[config.mk]
export PLATFORM = asap7
export DESIGN_NAME = lb_arbiter_flat
export DESIGN_NICKNAME = d
export VERILOG_FILES = /design/src/rtl/lb_pkg.sv /design/src/rtl/lb_arbiter_if.sv /design/src/rtl/rr_arbiter.sv /design/src/rtl/lb_arbiter.sv /design/src/flat_wrapper.sv
export SDC_FILE = /design/constraint.sdc
export NUM_CORES = 1
export LEC_CHECK = 0
export CAP_MARGIN = 10
export CELL_PAD_IN_SITES_DETAIL_PLACEMENT = 2
export CELL_PAD_IN_SITES_GLOBAL_PLACEMENT = 2
export CORE_AREA = 1.5 1.5 14.3 14.5
export CORNER = BC
export CTS_BUF_LIST = BUFx2_ASAP7_75t_R
export DETAILED_ROUTE_END_ITERATION = 16
export DIE_AREA = 0 0 15.8 16
export DONT_BUFFER_PORTS = 1
export GPL_TIMING_DRIVEN = 0
export PLACE_DENSITY_LB_ADDON = 0.1
export SLEW_MARGIN = 25
export SYNTH_ARGS = -nofsm -noshare
export SYNTH_HDL_FRONTEND = slang
export SYNTH_SLANG_ARGS = --single-unit
[constraint.sdc]
# times in ps, capacitances in fF
create_clock -name clk_100_i -period 180 [get_ports clk_100_i]
set_input_delay 27 -clock clk_100_i [delete_from_list [all_inputs] [get_ports clk_100_i]]
set_output_delay 27 -clock clk_100_i [all_outputs]
set_load 3 [all_outputs]
[src/rtl/lb_pkg.sv]
// Shared types and helpers for the slow-control local bus arbiter.
// Holds bus widths, the sequencer state encoding and the rotating-priority pick.
package lb_pkg;

    localparam int LB_AW   = 8;
    localparam int LB_DW   = 32;
    localparam int MAX_REQ = 8;

    typedef enum logic [2:0] {
        IDLE   = 3'd0,
        STROBE = 3'd1,
        WAIT   = 3'd2,
        GAP    = 3'd3,
        DONE   = 3'd4
    } lb_state_e;

    // Returns {found, index}: the first set request at or after ptr, wrapping modulo n.
    function automatic logic [3:0] rr_pick(input logic [MAX_REQ-1:0] req,
                                           input logic [2:0]         ptr,
                                           input int                 n);
        logic [3:0] res;
        logic [2:0] k;
        res = '0;
        for (int i = MAX_REQ - 1; i >= 0; i--) begin
            if (i < n) begin
                k = 3'((int'(ptr) + i) % n);
                if (req[k]) res = {1'b1, k};
            end
        end
        return res;
    endfunction

endpackage

[src/rtl/lb_arbiter_if.sv]
// Master-side request/done signals and local-bus signals of the arbiter.
// A master raises req_i (with we_i/addr_i/wdata_i stable) and holds it until its one-cycle done_o pulse;
// gnt_o marks the owner from grant to done, and rdata_o is valid in the done_o cycle of a read.
interface lb_arbiter_if #(
    parameter int NREQ = 2
);
    import lb_pkg::*;

    logic [NREQ-1:0]       req_i;
    logic [NREQ-1:0]       we_i;
    logic [NREQ*LB_AW-1:0] addr_i;
    logic [NREQ*LB_DW-1:0] wdata_i;
    logic [NREQ-1:0]       gnt_o;
    logic [NREQ-1:0]       done_o;
    logic [LB_DW-1:0]      rdata_o;
    logic                  busy_o;
    logic [LB_AW-1:0]      lb_addr_o;
    logic [LB_DW-1:0]      lb_wdata_o;
    logic                  lb_write_o;
    logic                  lb_read_o;
    logic [LB_DW-1:0]      lb_rdata_i;

    modport slave (
        input  req_i, we_i, addr_i, wdata_i, lb_rdata_i,
        output gnt_o, done_o, rdata_o, busy_o, lb_addr_o, lb_wdata_o, lb_write_o, lb_read_o
    );

    modport master (
        output req_i, we_i, addr_i, wdata_i, lb_rdata_i,
        input  gnt_o, done_o, rdata_o, busy_o, lb_addr_o, lb_wdata_o, lb_write_o, lb_read_o
    );

endinterface

[src/rtl/rr_arbiter.sv]
// Combinational round-robin selector: first request at or after the pointer wins.
module rr_arbiter
    import lb_pkg::*;
#(
    parameter int N  = 2,
    parameter int IW = 1
) (
    input  logic [N-1:0]  i_req,
    input  logic [IW-1:0] i_ptr,
    output logic [N-1:0]  o_gnt,
    output logic [IW-1:0] o_idx,
    output logic          o_any
);

    logic [MAX_REQ-1:0] w_req;
    logic [2:0]         w_ptr;
    logic [3:0]         w_pick;

    always_comb begin
        w_req             = '0;
        w_req[N-1:0]      = i_req;
        w_ptr             = '0;
        w_ptr[IW-1:0]     = i_ptr;
        w_pick            = rr_pick(w_req, w_ptr, N);
        o_any             = w_pick[3];
        o_idx             = w_pick[IW-1:0];
        o_gnt             = '0;
        if (w_pick[3]) o_gnt[w_pick[IW-1:0]] = 1'b1;
    end

endmodule

[src/rtl/lb_arbiter.sv]
// Round-robin arbiter sharing the 0x90xx slow-control local bus between NREQ masters.
// Sequences each transaction as grant, one strobe, read-latency or write-gap wait, then a done pulse.
module lb_arbiter
    import lb_pkg::*;
#(
    parameter int NREQ   = 2,
    parameter int RD_LAT = 2,
    parameter int WR_GAP = 1
) (
    input  logic        clk_100_i,
    input  logic        reset_i,
    lb_arbiter_if.slave bus,
    output lb_state_e   dbg_state_o
);

    localparam int IW = (NREQ > 1) ? $clog2(NREQ) : 1;
    localparam int CW = 4;

    lb_state_e        r_state;
    logic [IW-1:0]    r_ptr;
    logic [IW-1:0]    r_idx;
    logic [NREQ-1:0]  r_gnt;
    logic [NREQ-1:0]  r_done;
    logic             r_we;
    logic [CW-1:0]    r_cnt;
    logic [LB_AW-1:0] r_addr;
    logic [LB_DW-1:0] r_wdata;
    logic [LB_DW-1:0] r_rdata;
    logic             r_busy;
    logic             r_wr;
    logic             r_rd;

    logic [NREQ-1:0]  w_gnt;
    logic [IW-1:0]    w_idx;
    logic             w_any;

    rr_arbiter #(
        .N  (NREQ),
        .IW (IW)
    ) u_rr (
        .i_req (bus.req_i),
        .i_ptr (r_ptr),
        .o_gnt (w_gnt),
        .o_idx (w_idx),
        .o_any (w_any)
    );

    always_ff @(posedge clk_100_i or posedge reset_i) begin
        if (reset_i) begin
            r_state <= IDLE;
            r_ptr   <= '0;
            r_idx   <= '0;
            r_gnt   <= '0;
            r_done  <= '0;
            r_we    <= 1'b0;
            r_cnt   <= '0;
            r_addr  <= '0;
            r_wdata <= '0;
            r_rdata <= '0;
            r_busy  <= 1'b0;
            r_wr    <= 1'b0;
            r_rd    <= 1'b0;
        end else begin
            r_done <= '0;
            r_wr   <= 1'b0;
            r_rd   <= 1'b0;
            case (r_state)
                IDLE: begin
                    if (w_any) begin
                        r_state <= STROBE;
                        r_busy  <= 1'b1;
                        r_gnt   <= w_gnt;
                        r_idx   <= w_idx;
                        r_we    <= bus.we_i[w_idx];
                        r_addr  <= bus.addr_i[int'(w_idx)*LB_AW +: LB_AW];
                        r_wdata <= bus.wdata_i[int'(w_idx)*LB_DW +: LB_DW];
                    end
                end
                // The strobe register is loaded here, so the pulse lands one cycle after the
                // grant with address and data already settled on the bus.
                STROBE: begin
                    r_cnt <= '0;
                    if (r_we) begin
                        r_wr    <= 1'b1;
                        r_state <= GAP;
                    end else begin
                        r_rd    <= 1'b1;
                        r_state <= WAIT;
                    end
                end
                WAIT: begin
                    if (r_cnt == CW'(RD_LAT)) begin
                        r_rdata <= bus.lb_rdata_i;
                        r_done  <= r_gnt;
                        r_state <= DONE;
                    end else begin
                        r_cnt <= r_cnt + CW'(1);
                    end
                end
                GAP: begin
                    if (r_cnt == CW'(WR_GAP)) begin
                        r_done  <= r_gnt;
                        r_state <= DONE;
                    end else begin
                        r_cnt <= r_cnt + CW'(1);
                    end
                end
                DONE: begin
                    r_gnt   <= '0;
                    r_busy  <= 1'b0;
                    r_state <= IDLE;
                    r_ptr   <= (r_idx == IW'(NREQ - 1)) ? '0 : r_idx + IW'(1);
                end
                default: begin
                    r_state <= IDLE;
                    r_gnt   <= '0;
                    r_busy  <= 1'b0;
                end
            endcase
        end
    end

    assign bus.gnt_o      = r_gnt;
    assign bus.done_o     = r_done;
    assign bus.rdata_o    = r_rdata;
    assign bus.busy_o     = r_busy;
    assign bus.lb_addr_o  = r_addr;
    assign bus.lb_wdata_o = r_wdata;
    assign bus.lb_write_o = r_wr;
    assign bus.lb_read_o  = r_rd;
    assign dbg_state_o    = r_state;

endmodule
[src/flat_wrapper.sv]
// flat-port wrapper written by rule: the top's interface ports become plain ports
module lb_arbiter_flat import lb_pkg::*;
#(
    parameter int NREQ   = 2,
    parameter int RD_LAT = 2,
    parameter int WR_GAP = 1
)
  (clk_100_i, reset_i, dbg_state_o, bus_req_i, bus_we_i, bus_addr_i, bus_wdata_i, bus_lb_rdata_i, bus_gnt_o, bus_done_o, bus_rdata_o, bus_busy_o, bus_lb_addr_o, bus_lb_wdata_o, bus_lb_write_o, bus_lb_read_o);
  lb_arbiter_if #(.NREQ(NREQ)) bus_i ();
  input  logic clk_100_i;
  input  logic reset_i;
  output lb_state_e dbg_state_o;
  input wire logic [$bits(bus_i.req_i)-1:0] bus_req_i;
  input wire logic [$bits(bus_i.we_i)-1:0] bus_we_i;
  input wire logic [$bits(bus_i.addr_i)-1:0] bus_addr_i;
  input wire logic [$bits(bus_i.wdata_i)-1:0] bus_wdata_i;
  input wire logic [$bits(bus_i.lb_rdata_i)-1:0] bus_lb_rdata_i;
  output wire logic [$bits(bus_i.gnt_o)-1:0] bus_gnt_o;
  output wire logic [$bits(bus_i.done_o)-1:0] bus_done_o;
  output wire logic [$bits(bus_i.rdata_o)-1:0] bus_rdata_o;
  output wire logic [$bits(bus_i.busy_o)-1:0] bus_busy_o;
  output wire logic [$bits(bus_i.lb_addr_o)-1:0] bus_lb_addr_o;
  output wire logic [$bits(bus_i.lb_wdata_o)-1:0] bus_lb_wdata_o;
  output wire logic [$bits(bus_i.lb_write_o)-1:0] bus_lb_write_o;
  output wire logic [$bits(bus_i.lb_read_o)-1:0] bus_lb_read_o;
  assign bus_i.req_i = bus_req_i;
  assign bus_i.we_i = bus_we_i;
  assign bus_i.addr_i = bus_addr_i;
  assign bus_i.wdata_i = bus_wdata_i;
  assign bus_i.lb_rdata_i = bus_lb_rdata_i;
  assign bus_gnt_o = bus_i.gnt_o;
  assign bus_done_o = bus_i.done_o;
  assign bus_rdata_o = bus_i.rdata_o;
  assign bus_busy_o = bus_i.busy_o;
  assign bus_lb_addr_o = bus_i.lb_addr_o;
  assign bus_lb_wdata_o = bus_i.lb_wdata_o;
  assign bus_lb_write_o = bus_i.lb_write_o;
  assign bus_lb_read_o = bus_i.lb_read_o;
  lb_arbiter #(.NREQ(NREQ), .RD_LAT(RD_LAT), .WR_GAP(WR_GAP)) u_core (.clk_100_i(clk_100_i), .reset_i(reset_i), .bus(bus_i), .dbg_state_o(dbg_state_o));
endmodule
==> results of run 1 <==
==> registers in the layout (all words and copies together) (netlist names) <==
signal	cells
u_core.r_we	1
u_core.r_idx	1
u_core.bus.lb_read_o	1
u_core.r_ptr	1
u_core.bus.lb_write_o	1
u_core.bus.lb_addr_o	8
u_core.bus.rdata_o	32
u_core.dbg_state_o	3
u_core.bus.gnt_o	2
u_core.bus.busy_o	1
u_core.bus.lb_wdata_o	32
u_core.r_cnt	4
u_core.bus.done_o	2
==> cell usage in the layout, fill, tap and decap left out <==
cell / count
BUFx2: 267
DFFASRHQNx1: 89
TIEHIx1: 89
INVx1: 87
AO222x2: 41
AO21x1: 38
OA21x2: 33
BUFx3: 15
BUFx6f: 9
NAND2x1: 8
INVx2: 6
BUFx4f: 5
AND3x1: 5
AND2x2: 4
NOR2x1: 4
OR4x1: 4
OAI21x1: 3
AND4x1: 3
INVx3: 3
AND3x4: 2
OR2x2: 2
AND2x4: 2
AND3x2: 2
INVx4: 2
AO221x1: 2
OR3x1: 2
BUFx16f: 2
NAND2x2: 1
AOI21x1: 1
AO31x2: 1
AND5x1: 1
OA211x2: 1
OR5x1: 1
==> path summary, 6_finish.rpt <==
| check | from | to | slack (ps) | cells past startpoint |
|---|---|---|---|---|
| hold / removal | bus_wdata_i[11] | u_core.bus.lb_wdata_o[11] | -11 | 2 |
| setup reg to reg | u_core.dbg_state_o[0] | u_core.bus.lb_wdata_o[14] | 0.3 | 5 |
| setup / recovery | u_core.dbg_state_o[0] | u_core.bus.lb_wdata_o[14] | 0.3 | 5 |
| min in group asynchronous | reset_i | u_core.bus.rdata_o[9] | 13 | 5 |
| hold reg to reg | u_core.r_idx | u_core.r_idx | 41 | 1 |
| max in group asynchronous | reset_i | u_core.bus.lb_addr_o[4] | 109 | 6 |
==> report_power, final <==
part / internal, mW / total (mW) / switching [mW]
clock: 0.0854 / 0.350 / 0.265
sequential: 1.28 / 1.44 / 0.162
combinational: 1.05 / 2.34 / 1.28
==> metal layers <==
metal  vias to the layer above  global-route usage, %  wire (um)
M7                           -                      0          0
M6                           0                      0          0
M5                           0                   4.10        140
M4                         119                   5.82        295
M3                         468                   16.7       1190
M2                        3003                   16.1        729
M1                        1904                      -          -
==> layout make-up <==
| type | instances | share of cell area (%) |
|---|---|---|
| Sequential cell | 89 | 38.6 |
| Clock inverter | 7 | 0.534 |
| Clock buffer | 9 | 0.751 |
| Buffer | 25 | 3.22 |
| Timing Repair Buffer | 264 | 22.7 |
| Tie cell | 89 | 4.45 |
| Multi-Input combinational cell | 161 | 21.9 |
| Inverter | 91 | 4.67 |
| Tap cell | 94 | 3.14 |
==> repair_timing <==
action	in CTS	in global routing
hold endpoints to repair	118	73
gates resized for setup	7	11
hold buffers	115	140
setup buffers	4	3
cloned	0	0
pin swaps	0	2
endpoints found under the setup margin	39	51
==> worst max-delay path, stage by stage (launching register included) <==
cell,delay (ps)
DFFASRHQNx1,47
BUFx6f,18
AND3x4,22
AND3x2,30
BUFx3,23
AO222x2,23
==> through the flow <==
stage	total power, mW	cell area [sq um]	instances	setup slack [ps]
2_1_floorplan	3.28	63.2	455	1.69
3_3_place_gp	3.49	66.0	549	-15.2
3_5_place_dp	3.52	66.6	551	-17.6
4_1_cts	3.96	76.7	686	-1.17
5_1_grt	4.26	87.4	829	-1.29
6_report	4.13	87.4	829	0.335
==> cell families (layout without fill, tap and decap cells) <==
group           Yosys count  in the layout
compound gates          120            120
buf+inv                 116            396
flops                    89             89
simple gates             41             41
other cells               1             89
==> qor.yml, run 1 <==
critical_path:
  critPathLaunchType: "flip-flop"
  end_kind: "flip-flop"
  cp_max_fo: 10
  cp.arrival_ps: 216
  critPathKind: "reg2reg"
  critical_path_required_ps: 216
power_and_ir_drop:
  p_leak_nw: 39.4
  p_per_area_mw_per_mm2: 47300
  vdd_ir_drop_max_v: 0.00993
die:
  floorplan.initialDensity_pct: 36.7
  fp.dieH_um: 16
  die_w_um: 15.8
  ios: 200
  die_area_sq_um: 253
  core-area_sq_um: 162
  std_cell_rows: 47
synth:
  yosys_warnings: 1
  syn_inst: 367
  synth_flop_cell: "DFFASRHQNx1"
  synth_comb_area_leader: "compound AO/OA/AOI/OAI gates"
  yosysTopAreaCell: "DFFASRHQNx1"
  synth_cell_types: 30
  yosysSeqAreaShare_pct: 56.8
  ys_ff_latch: 89
  synth_area_per_cell_sq_um: 0.162
  synth_fa_ha_area_share_pct: 0
  yosys.area_share.simple_pct: 7.00
  synthXorXnorAreaFrac_pct: 0
  synth_top_area_share_pct: 56.8
  ys_top_cells_by_count: "DFFASRHQNx1, INVx1, AO222x2"
  async_reset_ff_share_pct: 100
  synth_compound_area_share_pct: 25.2
  synth.area.top_cells: "DFFASRHQNx1, AO222x2, INVx1"
  syn-cell-area_sq_um: 59.4
routing:
  vias_per_cell: 6.63
  drt.antenna.violating_nets: 0
  first_pass_iters: 4
  vias: 5494
  wl_per_cell_um: 2.84
  wl_um: 2350
  dr.first_iter.drc_count: 145
  drc: 0
finish:
  multiInputGateArea_sq_um: 19.2
  diodes: 0
  layout-drive-gt1-share_pct: 54.1
  fin_nets: 848
  n_fill_cell: 1177
  finish.utilization_pct: 54.0
  syn2layout_area_growth_pct: 47.2
  ff_latch_area_sq_um: 33.7
cts:
  clk_pin_slew_ps: 35
  clk_latency_ps: 51
  cts_htree_levels: 3
  cts_tree: "done"
  root_buffer: "BUFx2"
  clock-sinks: 89
  cts_made_buffers: 9
  clk_path_buf_depth: 2
sta:
  tightestPinTransition_ps: 80.1
  fin_hold_ws_ps: -10.6
  setup_tns_ps: 0
  finalCriticalPeriod_ps: 180
  timing.fmax_mhz: 5570
  relSlewSlack_pct: 75.0
  maxSlewViolCount: 0
  finClkSkew_ps: 5.16
  timing_hold_violations_final: 40
  setup_viol: 0
  finalCritPeriodShare_pct: 99.8
global_route:
  grt-ovfl-total: 0
  grt_pass1_wl_um: 2720
  grt.total_usage_pct: 8.65
  grt_max_degree: 46
  grt_pass1_vias: 4687
run:
  drv_cap: 0
run_status:
  violations: "hold timing"
  outcome: "finished, violations left"
min_path:
  hold_path.class: "in2reg"
place:
  gp_congestion: 0.570
  post-dp-hpwl_um: 1280
  portBuffers: 0
Power figures use the tool's default switching activity.
==> inputs of run 2 (changes only) <==
--- a/config.mk
+++ b/config.mk
@@ -5,16 +5,18 @@
 export SDC_FILE = /design/constraint.sdc
 export NUM_CORES = 1
 export LEC_CHECK = 0
+export ABC_AREA = 0
 export CAP_MARGIN = 10
 export CELL_PAD_IN_SITES_DETAIL_PLACEMENT = 2
 export CELL_PAD_IN_SITES_GLOBAL_PLACEMENT = 2
-export CORE_AREA = 1.5 1.5 14.3 14.5
+export CORE_AREA = 1.5 1.5 13.3 13.5
 export CORNER = BC
 export CTS_BUF_LIST = BUFx2_ASAP7_75t_R
 export DETAILED_ROUTE_END_ITERATION = 16
-export DIE_AREA = 0 0 15.8 16
+export DIE_AREA = 0 0 14.8 15
 export DONT_BUFFER_PORTS = 1
 export GPL_TIMING_DRIVEN = 0
+export HOLD_SLACK_MARGIN = 3.0
 export PLACE_DENSITY_LB_ADDON = 0.1
 export SLEW_MARGIN = 25
 export SYNTH_ARGS = -nofsm -noshare
==> constraint.sdc (replaced) <==
# times in ps, capacitances in fF
create_clock -name clk_100_i -period 221 [get_ports clk_100_i]
set_input_delay 33.15 -clock clk_100_i [delete_from_list [all_inputs] [get_ports clk_100_i]]
set_output_delay 33.15 -clock clk_100_i [all_outputs]
set_load 3 [all_outputs]
==> run 2 against run 1 <==
  * The run now ends clean
  * Critical path depth rose by 1
  * Clock power fell by 21%
  * Count of clock-buffer cells in the layout did not move
  * Worst hold slack improved by 17 ps
  * Global-route usage rose by 1.7 points
  * First-iteration DRC count fell by 13%
  * Maximum frequency fell by 13%
  * Core utilization rose by 4.7 points
  * Critical path type unchanged
  * Highest routed layer unchanged
==> qor.yml, run 2 (synthesized netlist as in run 1, its figures left out) <==
finish:
  n_fill_cell: 1006  # -15%
  layout-drive-gt1-share_pct: 49.4  # -4.7 points
  diodes: 0  # unchanged
  layout_commonest_cell: "BUFx2"
  syn2layout_area_growth_pct: 38.3
  finish.utilization_pct: 58.7  # +4.7 points
  fin_nets: 787  # -7.2%
  final_cell_mix: "BUFx2, DFFASRHQNx1, TIEHIx1"
cts:
  cts_made_buffers: 9  # unchanged
  clk_pin_slew_ps: 33  # about the same
  cts_htree_levels: 3  # unchanged
  cts_resized: 0  # -7
  clk_latency_ps: 51  # about the same
  cts_tree: "done"
  root_buffer: "BUFx2"
  clock-sinks: 89  # unchanged
  clk_path_buf_depth: 2  # unchanged
routing:
  wl_um: 2420  # +2.9%
  drc: 0  # unchanged
  wl_per_cell_um: 3.19  # +12%
  vias_per_cell: 7.18  # +8.4%
  dr.first_iter.drc_count: 126  # -13%
  first_pass_iters: 4  # unchanged
  drt.antenna.violating_nets: 0  # unchanged
  vias: 5459  # -0.64%
power_and_ir_drop:
  p_int_mw: 2.15  # -11%
  p_seq_share_pct: 32.4  # -2.5 points
  power_frac_comb_pct: 60.1  # +3.5 points
  p_per_area_mw_per_mm2: 44500  # -5.9%
  vdd_ir_drop_max_v: 0.00737  # -26%
  p_sw_share_pct: 41.0  # -0.39 points
  clock_power_share_pct: 7.6  # -0.9 points
  p_leak_nw: 35.7  # -9.5%
  p_sw_mw: 1.50  # -12%
place:
  post-dp-hpwl_um: 1250  # -2.1%
  portBuffers: 0  # unchanged
  gp_congestion: 0.558  # -2.1%
critical_path:
  worstSetupStartpoint: "u_core.r_cnt[2]"
  critPathLaunchType: "flip-flop"
  end_kind: "flip-flop"
  r2r-end: "u_core.bus.rdata_o[24]"
  endpoint: "u_core.bus.rdata_o[24]"
  cp.arrival_ps: 243  # +27 ps
  critical_path_required_ps: 258  # +42 ps
  ff2ff_path_depth: 6  # +1
  critPathKind: "reg2reg"
  timing.rr.start: "u_core.r_cnt[2]"
  reg2reg_slack_ps: 15  # +14 ps
  cp_max_fo: 10  # unchanged
die:
  fp.dieH_um: 15  # -6.3%
  core-area_sq_um: 140  # -14%
  die_area_sq_um: 222  # -12%
  std_cell_rows: 44  # -6.4%
  ios: 200  # unchanged
  die_w_um: 14.8  # -6.3%
  floorplan.initialDensity_pct: 42.5  # +5.7 points
global_route:
  grt.total_usage_pct: 10.4  # +1.7 points
  grt_max_degree: 39  # -15%
  grt_pass1_vias: 4729  # +0.90%
  grt_pass1_wl_um: 2800  # +3.1%
  grt-ovfl-total: 0  # unchanged
sta:
  finalCritPeriodShare_pct: 93.3  # -6.5 points
  rsz0062_at_grt: "no"
  tightestPinTransition_ps: 69.7  # -10.4 ps
  timing.fmax_mhz: 4850  # -13%
  maxSlewViolCount: 0  # unchanged
  finClkSkew_ps: 5.69  # +0.522 ps
  finalCriticalPeriod_ps: 206  # +26.5 ps
  relSlewSlack_pct: 78.2  # +3.3 points
  fin_hold_ws_ps: 6.25  # +16.9 ps
  timing_hold_violations_final: 0  # -100%
  setup_viol: 0  # unchanged
run_status:
  outcome: "complete, no violations"
run:
  drv_cap: 0  # unchanged
min_path:
  hold_path.class: "in2reg"
run 2: per-stage QoR:
step | std cells | setup TNS [ps] | power, mW | area (sq um) | worst slack [ps]
after floorplan | 455 | 0 | 2.68 | 63.2 | 25.7
after global placement | 543 | -1415 | 2.84 | 65.8 | -19.5
after detailed placement | 545 | 0 | 2.86 | 66.5 | 25.3
after CTS | 672 | 0 | 3.40 | 75.7 | 6.36
after global routing | 760 | 0 | 3.76 | 82.1 | 10.4
final | 760 | 0 | 3.65 | 82.1 | 14.8
run 2: worst min-delay path by stage:
stage	slack, ps	cells past startpoint	startpoint	end
4_1_cts	-17	1	bus_wdata_i[37]	u_core.bus.lb_wdata_o[5]
3_5_place_dp	30	1	reset_i	u_core.bus.lb_wdata_o[24]
3_3_place_gp	38	1	bus_lb_rdata_i[15]	u_core.bus.rdata_o[15]
2_1_floorplan	37	1	u_core.r_idx	u_core.r_idx
6_report	6	3	bus_lb_rdata_i[11]	u_core.bus.rdata_o[11]
5_1_grt	3	3	bus_lb_rdata_i[11]	u_core.bus.rdata_o[11]
run 2: layout make-up:
| class | instances | area [sq um] | area share (%) |
|---|---|---|---|
| Clock inverter | 5 | 0.321 | 0.391 |
| Clock buffer | 9 | 0.656 | 0.799 |
| Tap cell | 88 | 2.57 | 3.13 |
| Timing Repair Buffer | 203 | 15.3 | 18.6 |
| Multi-Input combinational cell | 161 | 19.1 | 23.3 |
| Tie cell | 89 | 3.89 | 4.74 |
| Inverter | 91 | 4.05 | 4.94 |
| Sequential cell | 89 | 33.7 | 41.1 |
| Buffer | 25 | 2.43 | 2.97 |
run 2: what timing repair did:
item / CTS / global route
hold buffers: 113 / 87
setup buffers: 0 / 1
hold endpoints to repair: 99 / 50
endpoints found under the setup margin: 0 / 11
run 2: worst max-delay path, cell delays in order (launching register included):
cell and delay, ps:
DFFASRHQNx1 58, AND2x2 25, AND3x1 35, BUFx3 26, AO21x1 15, OA21x2 17, BUFx2 13
run 2: per-layer routing:
layer | vias up | track usage, % | wire (um)
M1 | 1780 | - | -
M4 | 143 | 7.01 | 370
M2 | 2978 | 18.7 | 676
M3 | 558 | 20.4 | 1180
M7 | - | 0 | 0
M5 | 0 | 4.99 | 191
M6 | 0 | 0 | 0
run 2: power groups by stage:
stage | Clock, mW | Sequential [mW] | Combinational [mW]
floorplan | 0 | 1.17 | 1.51
global placement | 0 | 1.18 | 1.66
detailed placement | 0 | 1.18 | 1.68
CTS | 0.270 | 1.16 | 1.97
global route | 0.291 | 1.19 | 2.27
finish | 0.276 | 1.18 | 2.19
==> inputs of run 3 (changes only) <==
--- a/config.mk
+++ b/config.mk
@@ -5,15 +5,15 @@
 export SDC_FILE = /design/constraint.sdc
 export NUM_CORES = 1
 export LEC_CHECK = 0
-export ABC_AREA = 0
+export ABC_AREA = 1
 export CAP_MARGIN = 10
 export CELL_PAD_IN_SITES_DETAIL_PLACEMENT = 2
 export CELL_PAD_IN_SITES_GLOBAL_PLACEMENT = 2
-export CORE_AREA = 1.5 1.5 13.3 13.5
+export CORE_AREA = 1.5 1.5 14.4 14.6
 export CORNER = BC
 export CTS_BUF_LIST = BUFx2_ASAP7_75t_R
 export DETAILED_ROUTE_END_ITERATION = 16
-export DIE_AREA = 0 0 14.8 15
+export DIE_AREA = 0 0 15.9 16.1
 export DONT_BUFFER_PORTS = 1
 export GPL_TIMING_DRIVEN = 0
 export HOLD_SLACK_MARGIN = 3.0
==> run 3 against run 2 <==
  * Synthesized cell count grew 37%
  * Core utilization shrank 2.3 points
  * Critical path depth grew 3
  * Count of clock-buffer cells in the layout grew 1
  * Design area grew 14%
  * Routed wire length grew 2.6%
  * Non-clock buffer count grew 21
  * Worst hold slack gained 0.77 ps
  * Highest routed layer unchanged
==> qor.yml, run 3 <==
run_status:
  outcome: "complete, no violations"
die:
  std_cell_rows: 48  # +9.1%
  floorplan.initialDensity_pct: 41.9  # -0.58 points
  ios: 200  # unchanged
  fp.dieH_um: 16.1  # +7.3%
  die_area_sq_um: 256  # +15%
  core-area_sq_um: 167  # +19%
  die_w_um: 15.9  # +7.4%
routing:
  wl_per_cell_um: 2.70  # -15%
  drc: 0  # unchanged
  wl_um: 2490  # +2.6%
  vias_per_cell: 6.63  # -7.7%
  first_pass_iters: 4  # unchanged
  vias: 6092  # +12%
  drt.antenna.violating_nets: 0  # unchanged
  dr.first_iter.drc_count: 74  # -41%
synth:
  ys_ff_latch: 89  # unchanged
  synth_area_per_cell_sq_um: 0.139  # -14%
  yosysSeqAreaShare_pct: 48.4  # -8.5 points
  yosysTopAreaCell: "DFFASRHQNx1"
  synth_compound_area_share_pct: 20.2  # -5.0 points
  async_reset_ff_share_pct: 100  # unchanged
  yosys_warnings: 1  # unchanged
  synthXorXnorAreaFrac_pct: 0.230  # +0.23 points
  synth_top_area_share_pct: 48.4  # -8.5 points
  syn-cell-area_sq_um: 69.8  # +17%
  yosys.area_share.simple_pct: 21.0  # +14 points
  synth_fa_ha_area_share_pct: 0  # unchanged
  synth_flop_cell: "DFFASRHQNx1"
  synth_comb_area_leader: "simple AND/OR/NAND/NOR gates"
  synth.area.top_cells: "DFFASRHQNx1, OAI21x1, AND3x1"
  ys_top_cells_by_count: "DFFASRHQNx1, OAI21x1, INVx1"
  syn_inst: 503  # +37%
  synth_cell_types: 28  # -6.7%
critical_path:
  worstSetupStartpoint: "u_core.r_ptr"
  r2r-end: "u_core.bus.lb_wdata_o[27]"
  reg2reg_slack_ps: 6  # -8 ps
  critPathKind: "reg2reg"
  timing.rr.start: "u_core.r_ptr"
  cp_max_fo: 10  # unchanged
  critical_path_required_ps: 259  # about the same
  end_kind: "flip-flop"
  critPathLaunchType: "flip-flop"
  crit_path_cell_trace: "NAND2x2 -> NAND2x1 -> BUFx2 -> AND2x2 -> BUFx2 -> OAI21x1 -> BUFx2 -> OAI21x1 -> BUFx2"
  cp.arrival_ps: 253  # +10 ps
  slowest_stage: "DFFASRHQNx1"
  cpMostUsedCell: "BUFx2"
  ff2ff_path_depth: 9  # +3
  cp_slowest_stage_delay_ps: 55  # -3 ps
global_route:
  grt.total_usage_pct: 10.3  # -0.072 points
  grt_max_degree: 46  # +18%
  grt-ovfl-total: 0  # unchanged
  grt_pass1_vias: 5736  # +21%
  grt_pass1_wl_um: 3300  # +18%
sta:
  setup_tns_ps: 0  # unchanged
  finalCriticalPeriod_ps: 215  # +8.48 ps
  relSlewSlack_pct: 78.1  # -0.10 points
  finalCritPeriodShare_pct: 97.1  # +3.8 points
  tightestPinTransition_ps: 70.0  # +0.327 ps
  setup_viol: 0  # unchanged
  maxSlewViolCount: 0  # unchanged
  finClkSkew_ps: 3.81  # -1.88 ps
  timing.fmax_mhz: 4660  # -3.9%
  timing_hold_violations_final: 0  # unchanged
run:
  drv_cap: 0  # unchanged
cts:
  clk_pin_slew_ps: 30  # -3 ps
  clock-sinks: 89  # unchanged
  clk_latency_ps: 49  # -2 ps
  root_buffer: "BUFx2"
  clk_path_buf_depth: 2  # unchanged
  cts_tree: "done"
  cts_made_buffers: 9  # unchanged
  cts_htree_levels: 3  # unchanged
min_path:
  min_from: "bus_addr_i[15]"
  whs_endpoint: "u_core.bus.lb_addr_o[7]"
  min_path_cells: 4  # +1
  hold_path.class: "in2reg"
place:
  post-dp-hpwl_um: 1430  # +15%
  portBuffers: 0  # unchanged
  gp_congestion: 0.540  # -3.1%
finish:
  diodes: 0  # unchanged
  n_fill_cell: 1245  # +24%
  layout_commonest_cell: "BUFx2"
  final_cell_mix: "BUFx2, OAI21x1, DFFASRHQNx1, TIEHIx1, INVx1"
  syn2layout_area_growth_pct: 34.7
  layout-drive-gt1-share_pct: 39.9  # -9.6 points
  fin_nets: 936  # +19%
power_and_ir_drop:
  p_leak_nw: 48.1  # +35%
  p_per_area_mw_per_mm2: 34800  # -22%
  vdd_ir_drop_max_v: 0.00667  # -9.4%
  power_mw: 3.27  # -11%
==> run 3: how the worst max path moves through the flow <==
stage	end	cells past startpoint	slack (ps)
after floorplan	u_core.bus.busy_o	1	26
after global placement	u_core.bus.lb_wdata_o[28]	1	-23
after detailed placement	u_core.bus.rdata_o[8]	5	34
after CTS	u_core.bus.lb_wdata_o[27]	9	4
after global routing	u_core.bus.lb_wdata_o[22]	10	-2
final	u_core.bus.lb_wdata_o[27]	9	6
==> run 3: cell type report <==
| type | instances | area (sq um) | area share [%] |
|---|---|---|---|
| buffer | 33 | 3.15 | 3.35 |
| clock buffer | 10 | 0.729 | 0.776 |
| inverter | 89 | 3.97 | 4.22 |
| timing repair buffer | 216 | 16.3 | 17.3 |
| tap | 96 | 2.80 | 2.98 |
| clock inverter | 6 | 0.423 | 0.450 |
| multi-input combinational | 291 | 28.9 | 30.8 |
| sequential | 89 | 33.7 | 35.9 |
| tie | 89 | 3.89 | 4.14 |
==> run 3: critical path: cells and delay by family (launching register included) <==
family,cells,cell delay [ps]
AND/OR/NAND/NOR,3,58
flip-flops,1,55
buffers and inverters,4,74
AO/OA/AOI/OAI,2,12
==> run 3: cells by family (layout without fill, tap and decap cells) <==
family,Yosys count,after routing
and+or+nand+nor,161,161
buffers and inverters,122,354
xor gates and xnor gates,1,1
other,1,89
AOI/OAI and AO/OA,129,129
DFF,89,89
==> run 3: where the power goes <==
group | switching [mW] | internal, mW
registers | 0.195 | 0.959
clock network | 0.214 | 0.0740
logic | 1.10 | 0.721
==> run 3: metrics by stage <==
stage / hold WS, ps / setup slack, ps / utilization (%) / cells / instance area, sq um
after floorplan: 36.8 / 25.7 / - / 591 / 73.6
after global placement: 37.7 / -22.7 / 45.9 / 687 / 76.4
after detailed placement: 38.1 / 33.9 / 46.3 / 689 / 77.1
after CTS: -9.02 / 3.75 / 53.2 / 848 / 88.6
after global routing: 3.19 / -1.68 / 56.4 / 919 / 93.9
final: 7.02 / 6.33 / 56.4 / 919 / 93.9
==> run 3: repair_timing <==
item                                    4_1_cts  5_1_grt
endpoints found under the setup margin        0        3
setup buffers                                 0        3
endpoints found under the hold margin       162       21
resized for setup                             0        1
hold buffers                                143       68
==> run 3: metal layers <==
metal / track usage, % / wire (um) / vias to the layer above
M7: 0 / 0 / -
M6: 0 / 0 / 0
M5: 4.13 / 142 / 0
M4: 5.28 / 267 / 119
M3: 21.7 / 1300 / 423
M2: 19.0 / 779 / 3408
M1: - / - / 2142
